--- src/rtl/alu_dispatcher.sv ---
// alu_dispatcher: queues ALU commands, issues them one at a time to a lane of a
// vector ALU and returns each registered lane result as a tagged response.
//
// Optional feature: define ALU_DISPATCHER_ERR_FLAG_EN to add the rsp_err output
// (divide by zero or undefined opcode flagged alongside the response).
//
// Ports:
//   clk, arst            clock, asynchronous active-high reset
//   cmd_valid/cmd_ready  command handshake into the DEPTH-entry FIFO
//   cmd_lane/sel/a/b/tag command fields
//   alu_a/b/sel[N]       per-lane operands/opcode, zero except the issuing lane
//   alu_enable[N]        one-hot for the single ISSUE cycle
//   alu_z[N]             registered lane results from the vector ALU
//   rsp_valid/rsp_ready  response handshake
//   rsp_data/tag/lane    captured result, held stable while rsp_valid is high
//   rsp_err              (optional) error flag travelling with the response
module alu_dispatcher #(
    parameter  int N     = 4,
    parameter  int WIDTH = 8,
    parameter  int DEPTH = 4,
    parameter  int TAGW  = 4,
    localparam int LW    = $clog2(N),
    localparam int PW    = $clog2(DEPTH)
) (
    input  logic                 clk,
    input  logic                 arst,
    input  logic                 cmd_valid,
    output logic                 cmd_ready,
    input  logic [LW-1:0]        cmd_lane,
    input  logic [2:0]           cmd_sel,
    input  logic [WIDTH-1:0]     cmd_a,
    input  logic [WIDTH-1:0]     cmd_b,
    input  logic [TAGW-1:0]      cmd_tag,
    output logic [WIDTH-1:0]     alu_a [N],
    output logic [WIDTH-1:0]     alu_b [N],
    output logic [2:0]           alu_sel [N],
    output logic [N-1:0]         alu_enable,
    input  logic [2*WIDTH-1:0]   alu_z [N],
`ifdef ALU_DISPATCHER_ERR_FLAG_EN
    output logic                 rsp_err,
`endif
    output logic                 rsp_valid,
    input  logic                 rsp_ready,
    output logic [2*WIDTH-1:0]   rsp_data,
    output logic [TAGW-1:0]      rsp_tag,
    output logic [LW-1:0]        rsp_lane
);
    typedef struct packed {
        logic [LW-1:0]    lane;
        logic [2:0]       sel;
        logic [WIDTH-1:0] a;
        logic [WIDTH-1:0] b;
        logic [TAGW-1:0]  tag;
    } cmd_t;

    typedef enum logic [1:0] {IDLE, ISSUE, WAIT, RESP} state_t;

    state_t             state_q, state_d;
    cmd_t               fifo_q [DEPTH];
    cmd_t               iss_q;
    logic [PW-1:0]      wptr_q, rptr_q;
    logic [PW:0]        count_q;
    logic [2*WIDTH-1:0] rsp_data_q;
    logic [TAGW-1:0]    rsp_tag_q;
    logic [LW-1:0]      rsp_lane_q;
    logic               push, pop, not_empty;

    assign cmd_ready = count_q < (PW+1)'(DEPTH);
    assign not_empty = count_q != '0;
    assign push      = cmd_valid && cmd_ready;
    // The head is popped on the edge that enters ISSUE, from IDLE or from a
    // completed response handshake.
    assign pop       = not_empty && (state_q == IDLE || (state_q == RESP && rsp_ready));

    always_ff @(posedge clk) begin
        if (push) fifo_q[wptr_q] <= '{cmd_lane, cmd_sel, cmd_a, cmd_b, cmd_tag};
    end

    always_ff @(posedge clk or posedge arst) begin
        if (arst) begin
            wptr_q  <= '0;
            rptr_q  <= '0;
            count_q <= '0;
            iss_q   <= '0;
        end else begin
            wptr_q  <= wptr_q + PW'(push);
            rptr_q  <= rptr_q + PW'(pop);
            count_q <= count_q + (PW+1)'(push) - (PW+1)'(pop);
            if (pop) iss_q <= fifo_q[rptr_q];
        end
    end

    always_ff @(posedge clk or posedge arst) begin
        if (arst) state_q <= IDLE;
        else      state_q <= state_d;
    end

    always_comb begin
        state_d = state_q;
        case (state_q)
            IDLE:    state_d = not_empty ? ISSUE : IDLE;
            ISSUE:   state_d = WAIT;
            WAIT:    state_d = RESP;
            RESP:    state_d = rsp_ready ? (not_empty ? ISSUE : IDLE) : RESP;
            default: state_d = IDLE;
        endcase
    end

    always_comb begin
        alu_enable = '0;
        for (int i = 0; i < N; i++) begin
            alu_a[i]   = '0;
            alu_b[i]   = '0;
            alu_sel[i] = '0;
            if (state_q == ISSUE && iss_q.lane == LW'(i)) begin
                alu_a[i]      = iss_q.a;
                alu_b[i]      = iss_q.b;
                alu_sel[i]    = iss_q.sel;
                alu_enable[i] = 1'b1;
            end
        end
    end

    // The lane result is registered by the ALU at the end of ISSUE, so it is
    // valid throughout WAIT and is captured on the edge leaving WAIT.
    always_ff @(posedge clk or posedge arst) begin
        if (arst) begin
            rsp_data_q <= '0;
            rsp_tag_q  <= '0;
            rsp_lane_q <= '0;
        end else if (state_q == WAIT) begin
            rsp_data_q <= alu_z[iss_q.lane];
            rsp_tag_q  <= iss_q.tag;
            rsp_lane_q <= iss_q.lane;
        end
    end

`ifdef ALU_DISPATCHER_ERR_FLAG_EN
    logic rsp_err_q;
    always_ff @(posedge clk or posedge arst) begin
        if (arst)                rsp_err_q <= 1'b0;
        else if (state_q == WAIT) rsp_err_q <= (iss_q.sel == 3'b101 && iss_q.b == '0) || iss_q.sel[2:1] == 2'b11;
    end
    assign rsp_err = rsp_err_q;
`endif

    assign rsp_valid = state_q == RESP;
    assign rsp_data  = rsp_data_q;
    assign rsp_tag   = rsp_tag_q;
    assign rsp_lane  = rsp_lane_q;
endmodule
--- config.mk ---
export PLATFORM = asap7
export DESIGN_NAME = alu_dispatcher
export DESIGN_NICKNAME = d
export VERILOG_FILES = /design/src/rtl/alu_dispatcher.sv
export SDC_FILE = /design/constraint.sdc
export NUM_CORES = 1
export LEC_CHECK = 0
export BUFFER_PORTS_ARGS = -buffer_cell BUFx4_ASAP7_75t_R
export CORE_MARGIN = 1
export CORE_UTILIZATION = 60
export CORNER = WC
export DETAILED_ROUTE_END_ITERATION = 6
export GPL_ROUTABILITY_DRIVEN = 0
export HOLD_SLACK_MARGIN = 3.0
export PLACE_DENSITY = 0.95
export SYNTH_ARGS = -nofsm -noshare
export SYNTH_HDL_FRONTEND = slang
export SYNTH_SLANG_ARGS = --single-unit
export TNS_END_PERCENT = 5
--- constraint.sdc ---
# times in ps, capacitances in fF
create_clock -name clk -period 730 [get_ports clk]
set_clock_uncertainty 20 [all_clocks]
set_input_delay 109.5 -clock clk [delete_from_list [all_inputs] [get_ports clk]]
set_output_delay 109.5 -clock clk [all_outputs]
set_load 0.5 [all_outputs]
## Word-level counts from Yosys, hierarchy flattened

Memory sizes are Yosys's and may differ from the RTL's. A register that Yosys moved wholly into a read port is not among the register bits.
Index checks and enable logic that the tools add are counted.

- Logic and storage cells: 56
- Output and inout port bits: 104
- Register bits after elaboration: 31
- Memory bits (writable): 100
- Memories kept: 1
- Bits of input ports: 93

Memory list:

| name | depth | bits a word | read ports | clocked after memory_dff | write ports | RTL line | text |
|---|---|---|---|---|---|---|---|
| fifo_q | 4 | 25 | 1 | 1 | 1 | 59 | `cmd_t fifo_q [DEPTH];` |

- Reduce and logical (&&, ||, !) cells: 11
- Bitwise operators: 1
- $lt $le $gt $ge: 2
- Multiplexer cells: 24
- Equal/unequal tests: 6
- $add $sub $neg: 4

Operators with widths:

| kind | count |
|---|---|
| $mux W8 | 8 |
| $bmux W16 S2 | 1 |
| $mux W16 | 2 |
| $mux W3 | 4 |
| $eq A2 B2 Y1 const B | 4 |
| $pmux W2 S4 | 1 |
| $logic_and A1 B1 Y1 | 7 |
| $mux W1 | 7 |
| $add A2 B1 Y2 | 2 |
| $eq A2 B1 Y1 const B | 2 |
| $logic_not A2 Y1 | 2 |
| $add A3 B1 Y3 | 1 |
| $ge A3 B3 Y1 const B | 1 |
| $lt A3 B3 Y1 const B | 1 |
| $not A2 Y3 | 1 |
| $reduce_bool A3 Y1 | 1 |
| $sub A3 B1 Y3 | 1 |
| $mux W2 | 1 |
| $logic_or A1 B1 Y1 | 1 |

## Logic depth before layout (Yosys ltp)

Gate-level depths: netlist of the first run.

- Depth after elaboration: 5
- Mapped depth: 8
- Depth with buffers taken out: 7

## Least setup slack after synthesis of the first run

OpenSTA, ideal clock, no wires.

- Path type: reg-to-reg
- Start point: register state_q[0]
- End point: register count_q[1]
- Required time: 673.5 ps
- Cell stages (with the launch flop): 8
- Buffers on the path: 1
- Setup time: 36.5 ps
- Arrival: 408.8 ps
- Setup slack: 264.7 ps
- Clock period less this slack: 465.3 ps
- Cells stage by stage: DFFASRHQNx1 AND2x2 AOI21x1 BUFx6f OA211x2 NOR2x1 FAx1 INVx1

- Cells in the longest elaborated chain, start to end: 5
- Elaborated cells between the ends (all ways): 6
- Classes of those cells: add/sub: 1; eq/ne: 1; reduce/logical: 4

Ends and longest elaborated chain:

| item | RTL line | text |
|---|---|---|
| start: declaration | 58 | `state_t state_q, state_d;` |
| start signal: assignment | 95 | `else state_q <= state_d;` |
| $eq A2 B2 Y1 | 73 | `assign pop = not_empty && (state_q == IDLE \|\| (state_q == RESP && rsp_ready));` |
| $logic_and A1 B1 Y1 | 73 |  |
| $logic_or A1 B1 Y1 (*) | 73 |  |
| $logic_and A1 B1 Y1 (*) | 73 |  |
| $sub A3 B1 Y3 (*) | 88 | `count_q <= count_q + (PW+1)'(push) - (PW+1)'(pop);` |
| end signal: assignment | 88 |  |
| end: declaration | 62 | `logic [PW:0] count_q;` |

Mark *: on every way between the ends. The rest lies on a longest branch, timed or not.
A chain may end at the register's enable or synchronous reset.

==> results of run 1 <==
layer usage:
metal / vias to the layer above / GRT usage
M6: 0 / 0
M1: 3323 / -
M2: 4573 / 0.292
M7: - / 0
M4: 71 / 0.0423
M5: 0 / 0.0273
M3: 664 / 0.236
cells by family (layout without fill, tap and decap cells):
kind of cell / count (synthesis) / in the layout / synth area share
AND/OR/NAND/NOR: 314 / 314 / 0.244
AO/OA/AOI/OAI: 236 / 236 / 0.217
buffers and inverters: 177 / 352 / 0.0936
flip-flops: 156 / 156 / 0.437
XOR/XNOR: 4 / 4 / 0.00569
adder cells (fa/ha/maj): 2 / 2 / 0.00291
other: 1 / 56 / 0.000379
synth_stat cells (all sizes together) (3+ instances only):
| cell | n | area (um2) |
|---|---|---|
| NAND2 | 104 | 9.16 |
| OA21 | 81 | 8.27 |
| DFFHQN | 100 | 29.2 |
| AND4 | 3 | 0.306 |
| AND3 | 39 | 3.41 |
| OA211 | 51 | 5.95 |
| OR4 | 27 | 2.76 |
| OR3 | 9 | 0.787 |
| AO21 | 84 | 7.35 |
| NOR2 | 92 | 8.16 |
| AO222 | 16 | 2.80 |
| AND2 | 39 | 3.47 |
| INV | 109 | 4.84 |
| DFFASRHQN | 56 | 21.2 |
| BUF | 68 | 5.95 |
final timing paths:
path,start,end,slack (ps),cells past startpoint
worst max register to register,state_q[1]$_DFF_PP0_,count_q[1]$_DFF_PP0_,185,7
worst max-delay path,state_q[0]$_DFF_PP0_,alu_a[19],33,4
min in group asynchronous,arst,iss_q[7]$_DFFE_PP0P_,19,2
worst min register to register,fifo_q[2][7]$_DFFE_PP_,fifo_q[2][7]$_DFFE_PP_,78,2
max in group asynchronous,arst,wptr_q[0]$_DFF_PP0_,502,3
worst min-delay path,cmd_b[6],fifo_q[0][10]$_DFFE_PP_,13,2
sequential cells by signal (all words and copies together) (netlist names):
| signal | flops |
|---|---|
| fifo_q | 100 |
| rsp_data | 16 |
| rsp_lane | 2 |
| state_q | 2 |
| rsp_tag | 4 |
| count_q | 3 |
| wptr_q | 2 |
| iss_q | 25 |
| rptr_q | 2 |
power groups by stage:
stage	Clock [W]	Sequential, W	Combinational [W]
2_1_floorplan	0	0.000445	0.000491
3_3_place_gp	0	0.000453	0.000569
3_5_place_dp	0	0.000456	0.000578
4_1_cts	0.000169	0.000450	0.000582
5_1_grt	0.000175	0.000456	0.000611
6_report	0.000168	0.000450	0.000585
cell type report:
class	count	area (um2)
repair buffers	211	21.3
tie cells	56	2.45
inverters	109	4.87
clock inverters	12	1.50
clock buffers	20	3.76
flip-flops and latches	156	50.4
fillers	886	49.0
multi-input cells	556	54.1
well taps	102	2.97
per-stage QoR:
stage	setup slack [ps]	util	area (um2)
3_5_place_dp	175	0.715	136
4_1_cts	36.6	0.742	141
6_report	33.4	0.742	141
3_3_place_gp	187	0.715	136
2_1_floorplan	265	-	118
5_1_grt	14.8	0.742	141
==> impl_metrics.json, run 1 <==
{
  "outcome": "complete, no violations",
  "numPortBuffers": 196,
  "final.period_utilization": 0.954,
  "maxCapViolCount": 0,
  "place_hpwl_mm": 1.83,
  "grt_pass1_vias": 7868,
  "path_cells": "INVx1 > AND2x2 > AND3x1 > BUFx4",
  "wl_per_cell_um": 2.09,
  "placed_cells": 1190,
  "critPathMaxFanout": 40,
  "ir_drop_uv": 3000,
  "diodes": 0,
  "via_count": 8631,
  "clockBufferDepth": 2,
  "rows": 51,
  "fin_tns_setup_ps": 0,
  "criticalPathCategory": "reg -> out",
  "dr.pass1.iters": 4,
  "die_y_um": 15.9,
  "start_util": 0.606,
  "grt_setup_unrepaired": "false",
  "cp.required_ps": 601,
  "synth_seq_cells": 156,
  "layout_common_cells": "197 x BUFx4, 104 x INVx1, 103 x NAND2x1, 100 x DFFHQNx1, 90 x NOR2x1",
  "clkTransAtPathRegs_ps": 25,
  "max_freq_ghz": 1.44,
  "post-route-drc-count": 0,
  "die_x_um": 15.9,
  "syn_to_final_growth_pct": 22.6,
  "m3_length_mm": 1.19,
  "synthesis.area_um2": 115,
  "grt_first_pass_wirelength_mm": 3.93,
  "holdCritPathClass": "in -> reg",
  "cp_top_family": "simple AND/OR/NAND/NOR gates",
  "hold_viol_final": 0,
  "ctsResizeCount": 0,
  "drt_iter0_markers": 217,
  "p_comb_frac": 0.486,
  "yosysWarnings": 1,
  "ys_types": 35,
  "start_kind": "flop",
  "clk-insertion-delay-late_ps": 124,
  "cts_tree": "built",
  "dr_wl_m4_um": 459,
  "htree_levels": 4,
  "p_sw_frac": 0.345,
  "dr.max_layer_used": "M5",
  "max-slew-margin-rel": 0.247,
  "grt_max_degree": 74,
  "endpoint_kind": "output port",
  "io_pins": 197,
  "coreArea_um2": 190,
  "ys.flop_type": "DFFHQNx1",
  "post-cts-setup-buffers": 0,
  "viasPerCell": 7.06,
  "p_seq_frac": 0.374,
  "cts.sinks": 156,
  "p_switching_w": 0.000415,
  "fin_cells": 1222,
  "cts_buffers": 17,
  "finalMaxSlewViolations": 0,
  "wirelength_mm": 2.55,
  "powerDensity_nw_per_um2": 8510,
  "grt_overflow": 0,
  "critPathBufInv": 2,
  "hold_slack_ps": 12.7,
  "track_usage": 0.122,
  "ctsHoldBuffers": 0,
  "p_leak_nw": 1730,
  "layout_commonest_cell": "BUFx4",
  "setup_violations": 0,
  "synth-async-reset-ratio": 0.359,
  "min_period_ps": 697,
  "detail-route-antenna-nets": 0,
  "yosysSeqAreaShare": 0.437,
  "critical-path-max-stage-delay_ps": 132,
  "cp.arrival_ps": 567,
  "wl_m2_um": 840,
  "fin_nets": 1201,
  "total_power_w": 0.00120,
  "cts_root_buffer": "BUFx4",
  "dieArea_um2": 252,
  "worstMarginPinSlew_ps": 241,
  "critPathSlowestCell": "DFFASRHQNx1",
  "p_int_w": 0.000786,
  "drive_above_1_share": 0.396,
  "avgSynthCellArea_um2": 0.130,
  "p_clk_frac": 0.140,
  "synthCells": 890
}
(Power assumes the default switching activity.)
==> run 2: changes to the inputs <==
- MAX_ROUTING_LAYER: default -> M5
==> impl_metrics.json, run 2 (synthesis gave the netlist of run 1 again) <==
{
  "place_hpwl_mm": 1.82,
  "outcome": "complete, no violations",
  "cts_buffers": 17,
  "grt_first_pass_wirelength_mm": 4.03,
  "reg2reg_slack_ps": 189,
  "critPathSlowestCell": "DFFASRHQNx1",
  "die_x_um": 15.9,
  "via_count": 8654,
  "layout_setup_ws_ps": 35.4,
  "fin_nets": 1201,
  "viasPerCell": 7.09,
  "path_cells": "INVx1 > AND2x2 > AND3x1 > BUFx4",
  "critPathMaxFanout": 40,
  "dp_slack_ps": 179,
  "clockBufferDepth": 2,
  "cts.sinks": 156,
  "ir_drop_uv": 3180,
  "start_kind": "flop",
  "htree_levels": 4,
  "grt_pass1_vias": 7869,
  "fin_util": 0.744,
  "max-slew-margin-rel": 0.225,
  "rr_startpoint": "state_q[1]$_DFF_PP0_",
  "diodes": 0,
  "critical-path-max-stage-delay_ps": 130,
  "holdCritPathClass": "in -> reg",
  "post-route-drc-count": 0,
  "detail-route-antenna-nets": 0,
  "wl_m2_um": 859,
  "setup_violations": 0,
  "syn_to_final_growth_pct": 22.8,
  "maxCapViolCount": 0,
  "rows": 51,
  "r2r-end": "count_q[1]$_DFF_PP0_",
  "die_y_um": 15.9,
  "min_period_ps": 695,
  "drive_above_1_share": 0.396,
  "m3_length_mm": 1.22,
  "r2r_cells": 7,
  "cts_tree": "built",
  "wirelength_mm": 2.60,
  "grt_max_degree": 74,
  "numPortBuffers": 196,
  "hold_start": "cmd_a[1]",
  "drt_iter0_markers": 208,
  "cp.arrival_ps": 565,
  "cp_top_family": "simple AND/OR/NAND/NOR gates",
  "regMostFlops": "fifo_q",
  "p_leak_nw": 1750,
  "cts_root_buffer": "BUFx4",
  "clkTransAtPathRegs_ps": 24,
  "cp.required_ps": 601,
  "grt_overflow": 0,
  "max_freq_ghz": 1.44,
  "io_pins": 197,
  "dr.pass1.iters": 6,
  "ctsHoldBuffers": 0,
  "clk-insertion-delay-late_ps": 123,
  "coreArea_um2": 190,
  "powerDensity_nw_per_um2": 8680,
  "worstMarginPinSlew_ps": 248,
  "finalMaxSlewViolations": 0,
  "layout_commonest_cell": "BUFx4",
  "min_path_cells": 2,
  "endpoint_kind": "output port",
  "critPathBufInv": 2,
  "final.period_utilization": 0.952,
  "grt_setup_unrepaired": "false",
  "post-cts-setup-buffers": 0,
  "largest_register_ffs": 100,
  "hold-path-endpoint": "fifo_q[1][13]$_DFFE_PP_",
  "dieArea_um2": 252,
  "criticalPathCategory": "reg -> out",
  "fin_tns_setup_ps": 0,
  "start_util": 0.606,
  "layout_common_cells": "197 x BUFx4, 104 x INVx1, 103 x NAND2x1, 100 x DFFHQNx1, 90 x NOR2x1",
  "ctsResizeCount": 0,
  "hold_viol_final": 0,
  "dr_wl_m4_um": 448,
  "track_usage": 0.163,
  "wl_per_cell_um": 2.13
}
==> run 2: cell types whose count changed in the layout (fill, tap and decap cells not counted) <==
cell / delta
BUFx2: +1
BUFx10: -1
INVx2: -1
INVx5: -3
INVx4: -1
CKINVDCx5p33: -2
BUFx6f: -1
INVx3: +1
BUFx5: +1
INVx6: +1
BUFx24: +3
BUFx3: +1
==> run 2: final cells by class <==
class | instances | area, um2
repair buffers | 211 | 21.3
well taps | 102 | 2.97
inverters | 109 | 4.87
tie cells | 56 | 2.45
clock inverters | 7 | 0.598
multi-input cells | 556 | 54.1
clock buffers | 24 | 5.03
fillers | 857 | 48.7
flip-flops and latches | 156 | 50.4
==> run 2: where the power goes <==
part	internal (W)	switching, W
registers	0.000371	0.0000790
logic	0.000325	0.000260
clock network	0.000117	0.0000757
total	0.000813	0.000415
==> run 2: worst reg2reg max path: stages, from the launching register on <==
cell and delay (ps):
DFFASRHQNx1 153, AND2x2 66, AOI21x1 21, BUFx5 63
OA211x2 70, NOR2x1 23, FAx1 70, INVx1 21
==> run 2: metrics by stage <==
step	cell area (um2)	hold WS, ps	instances	power [W]
after floorplan	118	75.3	945	0.000936
after global placement	136	77.2	1190	0.00102
after detailed placement	136	77.0	1190	0.00103
after CTS	142	10.5	1221	0.00123
after global routing	142	6.36	1221	0.00127
final	142	13.2	1221	0.00123
==> run 2: per-layer routing <==
layer  part of all wire  vias up  global-route usage
M1                    -     3323                   -
M2                 0.33     4593               0.302
M3                 0.47      666               0.241
M4                 0.17       72              0.0387
M5                0.029        0              0.0327
M6                    0        0                   -
M7                    0        -                   -
==> run 2: worst max path at each step <==
stage                                    start                   end  slack [ps]  depth (start not counted)
after CTS                 state_q[0]$_DFF_PP0_             alu_a[28]          45                          4
after floorplan           state_q[0]$_DFF_PP0_  count_q[1]$_DFF_PP0_         265                          7
final                     state_q[0]$_DFF_PP0_             alu_a[19]          35                          4
after global placement    state_q[0]$_DFF_PP0_             alu_a[19]         187                          4
after detailed placement  state_q[0]$_DFF_PP0_             alu_a[24]         179                          4
after global routing      state_q[0]$_DFF_PP0_             alu_a[19]          27                          4
==> run 3: changes to the inputs <==
- CORE_UTILIZATION: 60 -> 56
- PLACE_DENSITY: 0.95 -> 0.9
- clock period: 730 -> 784 ps (I/O delays scaled with it)
==> impl_metrics.json, run 3 (synthesis gave the netlist of run 1 again) <==
{
  "ctsHoldBuffers": 0,
  "rows": 52,
  "cp_top_family": "simple AND/OR/NAND/NOR gates",
  "rr_startpoint": "count_q[2]$_DFF_PP0_",
  "syn_to_final_growth_pct": 23.4,
  "grt_setup_unrepaired": "false",
  "post-route-drc-count": 0,
  "layout_setup_ws_ps": 83.9,
  "ctsResizeCount": 0,
  "die_y_um": 16.4,
  "numPortBuffers": 196,
  "max-slew-margin-rel": 0.200,
  "dp_slack_ps": 224,
  "layout_common_cells": "197 x BUFx4, 104 x INVx1, 103 x NAND2x1, 100 x DFFHQNx1, 90 x NOR2x1",
  "detail-route-antenna-nets": 0,
  "cts_root_buffer": "BUFx4",
  "cp.required_ps": 646,
  "endpoint_kind": "output port",
  "wl_per_cell_um": 2.08,
  "worstMarginPinSlew_ps": 256,
  "outcome": "complete, no violations",
  "coreArea_um2": 201,
  "nFillCells": 998,
  "viasPerCell": 6.97,
  "critPathMaxFanout": 40,
  "cp.arrival_ps": 563,
  "drt_iter0_markers": 160,
  "grt_pass1_vias": 7487,
  "r2r-end": "count_q[1]$_DFF_PP0_",
  "fin_tns_setup_ps": 0,
  "die_x_um": 16.4,
  "track_usage": 0.149,
  "holdCritPathClass": "in -> reg",
  "wirelength_mm": 2.55,
  "wl_m2_um": 907,
  "hold_viol_final": 0,
  "dieArea_um2": 267,
  "r2r_cells": 6,
  "critical-path-max-stage-delay_ps": 131,
  "grt_first_pass_wirelength_mm": 3.90,
  "grt_max_degree": 52,
  "min_period_ps": 700,
  "final.period_utilization": 0.893,
  "via_count": 8537,
  "total_power_w": 0.00115,
  "setup_violations": 0,
  "clockBufferDepth": 2,
  "grt_overflow": 0,
  "reg2reg_slack_ps": 248,
  "start_util": 0.574,
  "critPathSlowestCell": "DFFASRHQNx1",
  "powerDensity_nw_per_um2": 8110,
  "place_hpwl_mm": 1.83,
  "path_cells": "INVx1 > AND2x2 > AND3x1 > BUFx4",
  "fin_util": 0.708,
  "htree_levels": 4,
  "finalMaxSlewViolations": 0,
  "m3_length_mm": 1.16,
  "cts.sinks": 156,
  "largest_register_ffs": 100,
  "io_pins": 197,
  "dr_wl_m4_um": 428,
  "regMostFlops": "fifo_q",
  "max_freq_ghz": 1.43,
  "start_kind": "flop",
  "clk-insertion-delay-late_ps": 125,
  "maxCapViolCount": 0,
  "p_leak_nw": 1760,
  "min_path_cells": 2,
  "drive_above_1_share": 0.397,
  "cts_buffers": 17,
  "diodes": 0,
  "hold_start": "rsp_ready",
  "critPathBufInv": 2,
  "dr.max_layer_used": "M5",
  "clkTransAtPathRegs_ps": 24,
  "criticalPathCategory": "reg -> out",
  "cts_tree": "built",
  "post-cts-setup-buffers": 0,
  "fin_nets": 1202,
  "layout_commonest_cell": "BUFx4",
  "dr.pass1.iters": 4,
  "hold-path-endpoint": "state_q[1]$_DFF_PP0_",
  "ir_drop_uv": 2600
}
[run 3: changes by cell type in the layout (fill, tap and decap cells not counted)]
cell,change
INVx3,+1
INVx5,+1
BUFx3,+2
INVx4,+1
BUFx5,-2
BUFx2,-3
BUFx24,+1
BUFx6f,+1
[run 3: worst register-to-register path: stages (launching register included)]
cell	delay, ps
DFFASRHQNx1	135
AND3x1	135
AO21x1	57
OA211x2	48
NOR2x1	23
FAx1	69
INVx1	21
[run 3: worst max path at each step]
stage | from | to | slack, ps | cells after the start
after floorplan | state_q[0]$_DFF_PP0_ | count_q[1]$_DFF_PP0_ | 319 | 7
after global placement | state_q[0]$_DFF_PP0_ | alu_a[17] | 235 | 4
after detailed placement | state_q[0]$_DFF_PP0_ | alu_a[26] | 224 | 4
after CTS | state_q[0]$_DFF_PP0_ | alu_a[26] | 88 | 4
after global routing | state_q[0]$_DFF_PP0_ | alu_a[28] | 62 | 4
final | state_q[0]$_DFF_PP0_ | alu_a[26] | 84 | 4
[run 3: final cells by class]
| cell class | instances | area (um2) | share of cell area |
|---|---|---|---|
| Timing Repair Buffer | 212 | 21.4 | 0.150 |
| Sequential cell | 156 | 50.4 | 0.354 |
| Tap cell | 104 | 3.03 | 0.0213 |
| Inverter | 109 | 4.87 | 0.0342 |
| Multi-Input combinational cell | 556 | 54.1 | 0.380 |
| Tie cell | 56 | 2.45 | 0.0172 |
| Clock inverter | 10 | 0.860 | 0.00605 |
| Clock buffer | 22 | 5.23 | 0.0368 |
[run 3: stage by stage]
| step | std cells | hold WS, ps | cell area, um2 |
|---|---|---|---|
| final | 1225 | 11.0 | 142 |
| after global routing | 1225 | 3.43 | 142 |
| after CTS | 1225 | 8.17 | 142 |
| after detailed placement | 1193 | 77.2 | 136 |
| after global placement | 1193 | 77.3 | 136 |
| after floorplan | 945 | 75.3 | 118 |
[run 3: power breakdown]
group | switching (W) | internal (W)
Combinational | 0.000237 | 0.000303
Sequential | 0.0000765 | 0.000346
Clock | 0.0000732 | 0.000117
Total | 0.000386 | 0.000766
[run 3: per-layer routing]
| layer | up-vias | GRT usage |
|---|---|---|
| M1 | 3325 | - |
| M2 | 4523 | 0.273 |
| M3 | 614 | 0.217 |
| M4 | 75 | 0.0465 |
| M5 | 0 | 0.0239 |
| M6 | 0 | - |
| M7 | - | - |
